[src/rtl/fifo_stream_unpacker.sv]
// Read-side FIFO consumer: pops DataWidth words and serialises each into
// Ratio OutWidth-wide beats on a valid/ready stream, prefetching on the last beat.
module fifo_stream_unpacker #(
  parameter int unsigned DataWidth = 32,
  parameter int unsigned OutWidth  = 8,
  parameter bit          LsbFirst  = 1'b1
) (
  input  logic                 clk,
  input  logic                 rst,
  input  logic                 empty,
  input  logic [DataWidth-1:0] readData,
  output logic                 readEn,
  input  logic                 flush,
  output logic                 outValid,
  input  logic                 outReady,
  output logic [OutWidth-1:0]  outData,
  output logic                 outLast,
  output logic                 busy
);

  localparam int unsigned Ratio = DataWidth / OutWidth;
  localparam int unsigned BeatW = (Ratio > 1) ? $clog2(Ratio) : 1;
  localparam logic [BeatW-1:0] LastBeat = BeatW'(Ratio - 1);

  if ((DataWidth % OutWidth) != 0 || OutWidth == 0) begin : g_bad_ratio
    $error("fifo_stream_unpacker: DataWidth must be an integer multiple of OutWidth");
  end

  typedef enum logic {
    IDLE = 1'b0,
    SEND = 1'b1
  } state_t;

  state_t                 state_q, state_d;
  logic                   initQ;
  logic [DataWidth-1:0]   wordQ, word_d;
  logic [BeatW-1:0]       beatQ, beat_d;
  logic                   holdV;
  logic                   lastBeat;
  logic                   xfer;
  logic                   lastXfer;

  assign holdV    = (state_q == SEND);
  assign lastBeat = (beatQ == LastBeat);
  assign xfer     = holdV & outReady;
  assign lastXfer = xfer & lastBeat;

  // Pop when idle, or on the final beat so the next word follows without a bubble.
  assign readEn   = initQ & ~rst & ~flush & ~empty & (~holdV | lastXfer);

  assign outValid = holdV;
  assign outLast  = holdV & lastBeat;
  assign busy     = holdV;

  always_comb begin
    outData = '0;
    for (int unsigned i = 0; i < Ratio; i++) begin
      if (beatQ == BeatW'(i)) begin
        if (LsbFirst) outData = wordQ[i*OutWidth +: OutWidth];
        else          outData = wordQ[(Ratio-1-i)*OutWidth +: OutWidth];
      end
    end
  end

  always_comb begin
    state_d = state_q;
    beat_d  = beatQ;
    word_d  = wordQ;
    case (state_q)
      IDLE: begin
        if (readEn) begin
          state_d = SEND;
          beat_d  = '0;
          word_d  = readData;
        end
      end
      SEND: begin
        if (flush) begin
          state_d = IDLE;
          beat_d  = '0;
        end else if (readEn) begin
          beat_d  = '0;
          word_d  = readData;
        end else if (lastXfer) begin
          state_d = IDLE;
          beat_d  = '0;
        end else if (xfer) begin
          beat_d  = beatQ + BeatW'(1);
        end
      end
      default: begin
        state_d = IDLE;
        beat_d  = '0;
      end
    endcase
  end

  always_ff @(posedge clk) begin
    if (rst) begin
      state_q <= IDLE;
      initQ   <= 1'b0;
      beatQ   <= '0;
      wordQ   <= '0;
    end else begin
      state_q <= state_d;
      initQ   <= 1'b1;
      beatQ   <= beat_d;
      wordQ   <= word_d;
    end
  end

endmodule

[config.mk]
export PLATFORM = ihp-sg13g2
export DESIGN_NAME = fifo_stream_unpacker
export DESIGN_NICKNAME = d
export VERILOG_FILES = /design/src/rtl/fifo_stream_unpacker.sv
export SDC_FILE = /design/constraint.sdc
export NUM_CORES = 1
export LEC_CHECK = 0
export ABC_AREA = 1
export BUFFER_PORTS_ARGS = -buffer_cell sg13g2_buf_2
export CORE_AREA = 20 20 113 93
export DETAILED_ROUTE_END_ITERATION = 7
export DIE_AREA = 0 0 133 113
export GPL_ROUTABILITY_DRIVEN = 0
export GPL_TIMING_DRIVEN = 0
export PLACE_DENSITY = 0.79
export SYNTH_ARGS = -nofsm -noshare
export SYNTH_HDL_FRONTEND = slang
export SYNTH_SLANG_ARGS = --single-unit
export TNS_END_PERCENT = 5
[constraint.sdc]
create_clock -name clk -period 0.9 [get_ports clk]
set_input_delay 0.09 -clock clk [delete_from_list [all_inputs] [get_ports clk]]
set_output_delay 0.09 -clock clk [all_outputs]
set_load 0.01 [all_outputs]
==> impl_metrics.env, run 1 <==
export IMPL_status="finished with violations"
export IMPL_violations="setup timing"
export IMPL_rrSetupSlack_ns=-0.21
export IMPL_worstSkewPairLatency_ns=0.23
export IMPL_core_um2=6303
export IMPL_start_util=0.5391
export IMPL_tightestPinTransition_ns=0.2086
export IMPL_boundaryPins=49
export IMPL_grt_setup_unrepaired="true"
export IMPL_crit_type="flip-flop to output port"
export IMPL_cts_hold_buf=0
export IMPL_fin_util=0.7398
export IMPL_synth_area_leaders="dfrbpq_1 (52%), o21ai_1 (8.8%), a21oi_2 (8.1%), inv_1 (6.6%), a22oi_1 (5.1%)"
export IMPL_use_metal2=0.1928
export IMPL_drt_initial_drc_count=76
export IMPL_critical_path_max_fanout=4
export IMPL_clk_pin_slew_ns=0.04
export IMPL_final_nets=356
export IMPL_p_total_w=0.003273
export IMPL_place_inst=295
export IMPL_taps=0
export IMPL_drive_gt1_frac=0.3551
export IMPL_grt_pass1_vias=1703
export IMPL_power_density_nw_per_um2=701.8
export IMPL_ys_ff_latch=36
export IMPL_fin_crit_ns=1.153
export IMPL_wl_per_cell_um=24.43
export IMPL_ys_warn_count=1
export IMPL_antenna_found_initial=0
export IMPL_ir_drop_uv=6657
export IMPL_hold_violations=0
export IMPL_holdWs_ns=0.01645
export IMPL_yosysTopAreaCellShare=0.5190
export IMPL_leakagePower_nw=138.4
export IMPL_syn_avg_cell_area_um2=16.82
export IMPL_fp_dieW_um=133
export IMPL_grt_max_degree=9
export IMPL_drcViolationCount=0
export IMPL_clockRootBuffer="buf_4"
export IMPL_cts_made_buffers=9
export IMPL_clock_sink_count=36
export IMPL_synthDistinctLibCells=21
export IMPL_synth_top_cell_by_area="dfrbpq_1"
export IMPL_drtAntennaViolNets=0
export IMPL_relSlewSlack=0.9168
export IMPL_die_y_um=113
export IMPL_setup_slack_ns=-0.2528
export IMPL_rows=18
export IMPL_crit_path_end_kind="output port"
export IMPL_vias_per_cell=5.193
export IMPL_portBuffers=48
export IMPL_grt_util_metal4=0.0006468
export IMPL_drt_wl_total_um=7843
export IMPL_drv_fanout=0
export IMPL_fin_cells=321
export IMPL_htree_levels=3
export IMPL_cts_tree="built"
export IMPL_grt_metal3_usage=0.1167
export IMPL_worstPathArrival_ns=1.06
export IMPL_antenna_cells=0
export IMPL_nFillCells=282
export IMPL_fin_worst_skew_ns=0.005463
export IMPL_worst_ep_required_time_ns=0.81
export IMPL_grt_overflow=0
export IMPL_grt_busiest_layer="Metal2"
export IMPL_hp_class="input pin to flip-flop"
export IMPL_start_kind="flip-flop"
export IMPL_fmax_ghz=0.8675
export IMPL_cts_path_max_buffers=2
export IMPL_dr_total_vias=1667
export IMPL_grt_usage=0.07485
export IMPL_maxCapViolations=0
export IMPL_report_final_slew_viol_count=0
export IMPL_finalCritPeriodShare=1.281
export IMPL_synth_area_um2=3398
export IMPL_place_ws_ns=-0.5874
export IMPL_finalSetupViolations=40
export IMPL_area_growth_pct=37.21
export IMPL_die_area_um2=15030
export IMPL_firstDrtPassIters=4
export IMPL_hpwl_um=5832
export IMPL_grt_pass1_wl_um=11880
export IMPL_synthCells=202
export IMPL_yosysSeqAreaShare=0.5190
==> critical path, cell delays in order (launching register included) <==
cell and delay (ns):
dfrbpq_2 0.21, nand3_1 0.09, nand2_2 0.05, nand2_2 0.09, buf_16 0.10, buf_16 0.07, buf_16 0.07, buf_16 0.07
inv_8 0.02, buf_8 0.06
==> metal layers <==
metal / routed length (µm) / part of all wire / vias to the layer above
Metal3: 3452 / 0.44 / 25
Metal1: - / - / 903
Metal2: 4260 / 0.54 / 737
Metal4: 123 / 0.016 / 2
Metal5: 7 / 0.00089 / -
==> what timing repair did <==
action,CTS,global route
pin swaps,2,3
gates resized for setup,38,5
setup buffers,13,1
endpoints found under the setup margin,40,44
==> state kept, by name, summed over array words and instances (netlist names) <==
| register | count |
|---|---|
| initQ | 1 |
| busy | 1 |
| wordQ | 32 |
| beatQ | 2 |
==> cells in the final DEF, fill, tap and decap left out <==
master	instances
nor2_2	2
nor3_1	1
buf_16	6
nand2b_1	1
dfrbpq_2	3
buf_2	53
inv_2	1
dfrbpq_1	33
inv_4	3
buf_1	12
inv_1	41
buf_4	13
nand2b_2	1
a22oi_1	16
a221oi_1	1
nand2_1	13
o21ai_1	33
inv_8	1
a21oi_1	15
nor2_1	2
a21oi_2	19
tiehi	36
nand2_2	4
nand3_1	3
buf_8	8
==> final timing paths <==
path                          from  depth (start not counted)                    end
max          beatQ[0]$_SDFFE_PP0P_                          9                 readEn
min                            rst                          2  beatQ[1]$_SDFFE_PP0P_
max reg2reg  beatQ[0]$_SDFFE_PP0P_                         10  wordQ[5]$_SDFFE_PP0P_
min reg2reg  wordQ[7]$_SDFFE_PP0P_                          2  wordQ[7]$_SDFFE_PP0P_
==> Yosys cell counts (all sizes together) <==
library cell,number
nand2,17
buf,12
nand2b,2
o21ai,33
tiehi,1
nand3,3
a221oi,1
nor2,4
inv,42
dfrbpq,36
a22oi,16
a21oi,34
nor3,1
==> power by group <==
group / internal (W) / switching (W)
Sequential: 0.00223 / 0.0000187
Clock: 0.000379 / 0.000377
Combinational: 0.000133 / 0.000139
==> logic make-up (layout without fill, tap and decap cells) <==
group                  after synthesis  count (layout)  share of synthesized area
DFF                                 36              36                     0.5190
and+or+nand+nor                     27              27                    0.06461
other                                1              36                   0.002136
buffers and inverters               54             138                     0.1495
AOI/OAI and AO/OA                   84              84                     0.2647
==> through the flow <==
step	instance area [µm²]	setup TNS, ns
2_1_floorplan	3652	0
3_3_place_gp	4088	-0.8149
3_5_place_dp	4160	-13.77
4_1_cts	4636	-7.239
5_1_grt	4663	-8.947
6_report	4663	-6.522
==> layout make-up <==
type                    instances  area [µm²]  share of cell area
plain buffers                  11       250.4             0.05370
clock buffers                   9       130.6             0.02802
clock inverters                 4       21.77            0.004669
inverters                      42       259.5             0.05564
multi-input cells             111        1134              0.2432
flip-flops and latches         36        1769              0.3794
tie cells                      36       261.3             0.05603
repair buffers                 72       836.4              0.1794
Power figures use the tool's default switching activity.
==> inputs of run 2 (changes only) <==
CORE_AREA = 20 20 101 104   (was 20 20 113 93)
DIE_AREA = 0 0 121 124   (was 0 0 133 113)
PLACE_DENSITY = 0.78   (was 0.79)
==> impl_metrics.env, run 2 (synthesized netlist as in run 1, its figures left out) <==
export IMPL_rows=21
export IMPL_status="finished with violations"
export IMPL_firstDrtPassIters=4
export IMPL_taps=0
export IMPL_worst_ep_required_time_ns=0.81
export IMPL_boundaryPins=49
export IMPL_setup_slack_ns=-0.2432
export IMPL_hold_depth=2
export IMPL_path_buf_inv=6
export IMPL_report_final_slew_viol_count=0
export IMPL_reg_top3="wordQ: 32 flops, beatQ: 2 flops"
export IMPL_clockRootBuffer="buf_4"
export IMPL_holdWs_ns=0.03805
export IMPL_cp_top_family="buffers and inverters"
export IMPL_finalCritPeriodShare=1.270
export IMPL_drv_fanout=0
export IMPL_ir_drop_uv=9333
export IMPL_power_density_nw_per_um2=698.1
export IMPL_cpPeakStageDelay_ns=0.20
export IMPL_hold_violations=0
export IMPL_largest_reg_flops=32
export IMPL_fin_crit_ns=1.143
export IMPL_drcViolationCount=0
export IMPL_place_ws_ns=-0.6116
export IMPL_fp_dieW_um=121
export IMPL_die_y_um=124
export IMPL_drt_initial_drc_count=100
export IMPL_fmax_ghz=0.8747
export IMPL_final_cell_mix="buf_2 (50), inv_1 (41), tiehi (36), o21ai_1 (33), dfrbpq_1 (33)"
export IMPL_start_util=0.5309
export IMPL_core_um2=6401
export IMPL_regMostFlops="wordQ"
export IMPL_area_growth_pct=38.49
export IMPL_drtAntennaViolNets=0
export IMPL_grt_pass1_vias=1765
export IMPL_die_area_um2=15000
export IMPL_fin_util=0.7353
export IMPL_tns_ns=-7.020
export IMPL_grt_usage=0.07519
export IMPL_multiInputGateArea_um2=1138
export IMPL_drt_wl_total_um=7788
export IMPL_tightestPinTransition_ns=0.2186
export IMPL_nFillCells=290
export IMPL_relSlewSlack=0.9128
export IMPL_crit_path_end_kind="output port"
export IMPL_r2r_start="beatQ[1]$_SDFFE_PP0P_"
export IMPL_maxCapViolations=0
export IMPL_layout_commonest_cell="buf_2"
export IMPL_grt_max_degree=9
export IMPL_wl_per_cell_um=23.74
export IMPL_dr_wl_metal3_um=3268
export IMPL_antenna_found_initial=0
export IMPL_cpMostUsedCell="buf_16"
export IMPL_start_kind="flip-flop"
export IMPL_crit_slowest_cell="dfrbpq_2"
export IMPL_htree_levels=3
export IMPL_min_to="busy$_SDFF_PP0_"
export IMPL_cts_tree="built"
export IMPL_vias_per_cell=5.024
export IMPL_grt_overflow=0
export IMPL_grt_pass1_wl_um=12000
export IMPL_path_cells="nand3_1 -> nand2_1 -> nand2_2 -> buf_16 -> buf_16 -> buf_16 -> buf_16 -> inv_8 -> buf_8"
export IMPL_rr_worst_depth=9
export IMPL_rrSetupSlack_ns=-0.21
export IMPL_hpwl_um=5526
export IMPL_portBuffers=48
export IMPL_metal2_length_um=4309
export IMPL_metal4WireLength_um=209
export IMPL_clock_sink_count=36
export IMPL_worstSkewPairLatency_ns=0.23
export IMPL_crit_type="flip-flop to output port"
export IMPL_leakagePower_nw=141.1
export IMPL_cts_path_max_buffers=2
export IMPL_min_delay_start="flush"
export IMPL_grt_setup_unrepaired="true"
export IMPL_finalSetupViolations=44
export IMPL_p_total_w=0.003286
export IMPL_rr_endpoint="wordQ[28]$_SDFFE_PP0P_"
export IMPL_cts_made_buffers=9
export IMPL_critical_path_max_fanout=3
export IMPL_dr_total_vias=1648
export IMPL_violations="setup timing"
export IMPL_hp_class="input pin to flip-flop"
export IMPL_final_nets=363
export IMPL_fin_worst_skew_ns=0.005067
export IMPL_regArea_um2=1769
export IMPL_worstPathArrival_ns=1.05
export IMPL_antenna_cells=0
export IMPL_clk_pin_slew_ns=0.04
export IMPL_drive_gt1_frac=0.3323
## run 2: cell count changes in the layout (fill, tap and decap cells not counted)
cell / delta
a21oi_1: -2
a21oi_2: +2
buf_1: +10
buf_16: -1
buf_2: -3
buf_4: -3
buf_8: +2
dlygate4sd3_1: +2
inv_2: -1
inv_4: +1
nand2_1: +2
nand2_2: -2
## run 2: repair_timing
action / 4_1_cts / 5_1_grt
pin swaps: 9 / 6
gates cloned: 0 / 0
setup buffers: 21 / 1
endpoints found under the hold margin: 1 / 1
endpoints found under the setup margin: 40 / 45
gates resized for setup: 39 / 5
hold buffers: 1 / 1
## run 2: worst max path at each step
| stage | cells after the start | slack (ns) | startpoint | endpoint |
|---|---|---|---|---|
| floorplan | 7 | 0.07 | beatQ[0]$_SDFFE_PP0P_ | wordQ[12]$_SDFFE_PP0P_ |
| global placement | 4 | -0.12 | beatQ[0]$_SDFFE_PP0P_ | outData[6] |
| detailed placement | 9 | -0.61 | beatQ[0]$_SDFFE_PP0P_ | wordQ[21]$_SDFFE_PP0P_ |
| CTS | 10 | -0.27 | beatQ[0]$_SDFFE_PP0P_ | readEn |
| global route | 9 | -0.32 | beatQ[1]$_SDFFE_PP0P_ | readEn |
| finish | 9 | -0.24 | beatQ[1]$_SDFFE_PP0P_ | readEn |
## run 2: final cells by class
cell class	count	area share
repair buffers	79	0.1854
tie cells	36	0.05551
plain buffers	11	0.05320
clock buffers	9	0.02776
inverters	42	0.05590
flip-flops and latches	36	0.3759
clock inverters	4	0.004626
multi-input cells	111	0.2417
## run 2: power by group
part / internal, W / switching (W)
Combinational: 0.000139 / 0.000140
Clock: 0.000379 / 0.000383
Sequential: 0.00223 / 0.0000175
Total: 0.00274 / 0.000541
## run 2: metrics by stage
stage / instances / cell area, µm²
2_1_floorplan: 237 / 3652
3_3_place_gp: 285 / 4088
3_5_place_dp: 295 / 4160
4_1_cts: 329 / 4705
5_1_grt: 328 / 4707
6_report: 328 / 4707
## run 2: routing by layer
metal / GRT usage / part of all wire
Metal3: 0.1141 / 0.42
Metal5: 0 / 0
Metal4: 0.002471 / 0.027
Metal2: 0.1925 / 0.55
==> inputs of run 3 (changes only) <==
ABC_AREA = unset   (was 1)
CORE_AREA = 20 20 100 103   (was 20 20 101 104)
DIE_AREA = 0 0 120 123   (was 0 0 121 124)
PLACE_DENSITY = 0.79   (was 0.78)
==> impl_metrics.env, run 3 <==
export IMPL_worst_ep_required_time_ns=1.01
export IMPL_nFillCells=270
export IMPL_rows=21
export IMPL_clock_sink_count=36
export IMPL_cts_tree="built"
export IMPL_core_um2=6325
export IMPL_yosysSeqAreaShare=0.5260
export IMPL_final_nets=298
export IMPL_layout_commonest_cell="buf_2"
export IMPL_area_growth_pct=40.48
export IMPL_fmax_ghz=0.9114
export IMPL_cpPeakStageDelay_ns=0.19
export IMPL_cpMostUsedCell="buf_16"
export IMPL_final_cell_mix="buf_2 (50), tiehi (36), nor2b_1 (34), dfrbpq_1 (33), mux2_1 (32)"
export IMPL_fin_util=0.7447
export IMPL_yosysTopAreaCellShare=0.5260
export IMPL_firstDrtPassIters=4
export IMPL_die_area_um2=14760
export IMPL_hold_violations=0
export IMPL_drt_initial_drc_count=32
export IMPL_relSlewSlack=0.9226
export IMPL_drcViolationCount=0
export IMPL_drive_gt1_frac=0.3118
export IMPL_crit_type="flip-flop to flip-flop"
export IMPL_synth_most_common_cell="dfrbpq_1"
export IMPL_fp_dieW_um=120
export IMPL_ir_drop_uv=4072
export IMPL_ys_warn_count=1
export IMPL_grt_max_degree=9
export IMPL_fin_worst_skew_ns=0.001971
export IMPL_fin_cells=263
export IMPL_regMostFlops="wordQ"
export IMPL_power_density_nw_per_um2=696.4
export IMPL_maxCapViolations=0
export IMPL_drt_wl_total_um=7083
export IMPL_fin_crit_ns=1.097
export IMPL_synthDistinctLibCells=20
export IMPL_synth_ff_type="dfrbpq_1"
export IMPL_wl_per_cell_um=26.93
export IMPL_reg_top3="wordQ: 32 flops, beatQ: 2 flops"
export IMPL_violations="setup timing"
export IMPL_start_util=0.5301
export IMPL_p_total_w=0.003280
export IMPL_finalCritPeriodShare=1.219
export IMPL_multiInputGateArea_um2=1355
export IMPL_taps=0
export IMPL_setup_slack_ns=-0.1972
export IMPL_rr_endpoint="wordQ[28]$_SDFFE_PP0P_"
export IMPL_synthCells=141
export IMPL_crit_path_end_kind="flip-flop"
export IMPL_synth_top_cell_by_area="dfrbpq_1"
export IMPL_rr_worst_depth=8
export IMPL_r2r_start="beatQ[0]$_SDFFE_PP0P_"
export IMPL_boundaryPins=49
export IMPL_vias_per_cell=5.072
export IMPL_dr_total_vias=1334
export IMPL_ys_ff_latch=36
export IMPL_leakagePower_nw=141.2
export IMPL_place_inst=233
export IMPL_drtAntennaViolNets=0
export IMPL_drv_fanout=0
export IMPL_path_cells="nand2_2 -> o21ai_1 -> nor2b_2 -> buf_8 -> buf_16 -> buf_16 -> buf_2 -> mux2_1"
export IMPL_critical_path_max_fanout=4
export IMPL_worstPathArrival_ns=1.20
export IMPL_antenna_found_initial=0
export IMPL_cts_path_max_buffers=2
export IMPL_largest_reg_flops=32
export IMPL_start_kind="flip-flop"
export IMPL_rrSetupSlack_ns=-0.20
export IMPL_finalSetupViolations=44
export IMPL_synth_area_leaders="dfrbpq_1 (53%), mux2_1 (17%), nor2b_1 (9.2%), mux4_1 (9.1%), buf_16 (4.1%)"
export IMPL_hpwl_um=5191
export IMPL_cts_hold_buf=0
export IMPL_die_y_um=123
export IMPL_report_final_slew_viol_count=0
export IMPL_grt_overflow=0
export IMPL_grt_setup_unrepaired="true"
export IMPL_worstSkewPairLatency_ns=0.22
export IMPL_startpoint="beatQ[0]$_SDFFE_PP0P_"
export IMPL_synth_common_cells="dfrbpq_1 (36), nor2b_1 (34), mux2_1 (32)"
export IMPL_regArea_um2=1769
export IMPL_status="finished with violations"
export IMPL_grt_pass1_vias=1464
export IMPL_antenna_cells=0
export IMPL_holdWs_ns=0.04172
export IMPL_portBuffers=48
export IMPL_cp_endpoint="wordQ[28]$_SDFFE_PP0P_"
export IMPL_crit_slowest_cell="dfrbpq_2"
export IMPL_synth_area_um2=3353
export IMPL_tightestPinTransition_ns=0.1940
export IMPL_clk_pin_slew_ns=0.04
export IMPL_grt_pass1_wl_um=10650
export IMPL_cts_made_buffers=9
export IMPL_syn_avg_cell_area_um2=23.78
export IMPL_grt_usage=0.06885
export IMPL_hp_class="input pin to flip-flop"
export IMPL_clockRootBuffer="buf_4"
export IMPL_htree_levels=3
==> run 3: area by class of cell <==
class,count,share of cell area
repair buffers,74,0.1926
inverters,4,0.004622
plain buffers,11,0.05162
multi-input cells,89,0.2878
clock inverters,4,0.004622
tie cells,36,0.05547
flip-flops and latches,36,0.3756
clock buffers,9,0.02774
==> run 3: logic make-up (layout without fill, tap and decap cells) <==
kind of cell,count (synthesis),count (layout),synth area share
muxes,40,40,0.2641
other,1,36,0.002165
buffers and inverters,15,102,0.06981
AOI/OAI and AO/OA,6,6,0.01892
and+or+nand+nor,43,43,0.1191
DFF,36,36,0.5260
==> run 3: metrics by stage <==
step           setup TNS [ns]  setup WS [ns]  area, µm²
2_1_floorplan         -0.8158       -0.02980       3607
3_5_place_dp           -11.38        -0.4253       4108
6_report               -6.330        -0.1972       4710
3_3_place_gp           -2.227       -0.08484       4042
5_1_grt                -8.503        -0.2538       4710
4_1_cts                -6.421        -0.2106       4645
==> run 3: critical path: cells and delay by family (launching register included) <==
family	cells	cell delay (ns)
AO/OA/AOI/OAI	1	0.10
buffers and inverters	4	0.32
flip-flops	1	0.19
multiplexers	1	0.17
AND/OR/NAND/NOR	2	0.19
==> run 3: where the power goes <==
group          internal [W]  switching (W)
Sequential          0.00223      0.0000179
Combinational      0.000167       0.000102
Clock              0.000380       0.000387
Total               0.00277       0.000507
==> run 3: worst min-delay path by stage <==
stage	startpoint	endpoint	slack (ns)	cells past startpoint
2_1_floorplan	flush	busy$_SDFF_PP0_	0.18	1
3_3_place_gp	flush	busy$_SDFF_PP0_	0.27	2
3_5_place_dp	flush	busy$_SDFF_PP0_	0.27	2
4_1_cts	flush	busy$_SDFF_PP0_	0.03	2
5_1_grt	readData[16]	wordQ[16]$_SDFFE_PP0P_	0.04	2
6_report	flush	busy$_SDFF_PP0_	0.04	2
==> run 3: routing by layer <==
metal	routed length, µm	vias to the layer above	part of all wire	global-route usage
Metal1	-	740	-	-
Metal2	4190	580	0.59	0.1837
Metal3	2831	14	0.40	0.1007
Metal4	61	0	0.0086	0
Metal5	0	-	0	0
==> run 3: timing repair <==
item / CTS / global route
setup buffers: 17 / 2
endpoints found under the hold margin: 0 / 0
gates resized for setup: 28 / 9
pin swaps: 2 / 1
endpoints found under the setup margin: 44 / 44
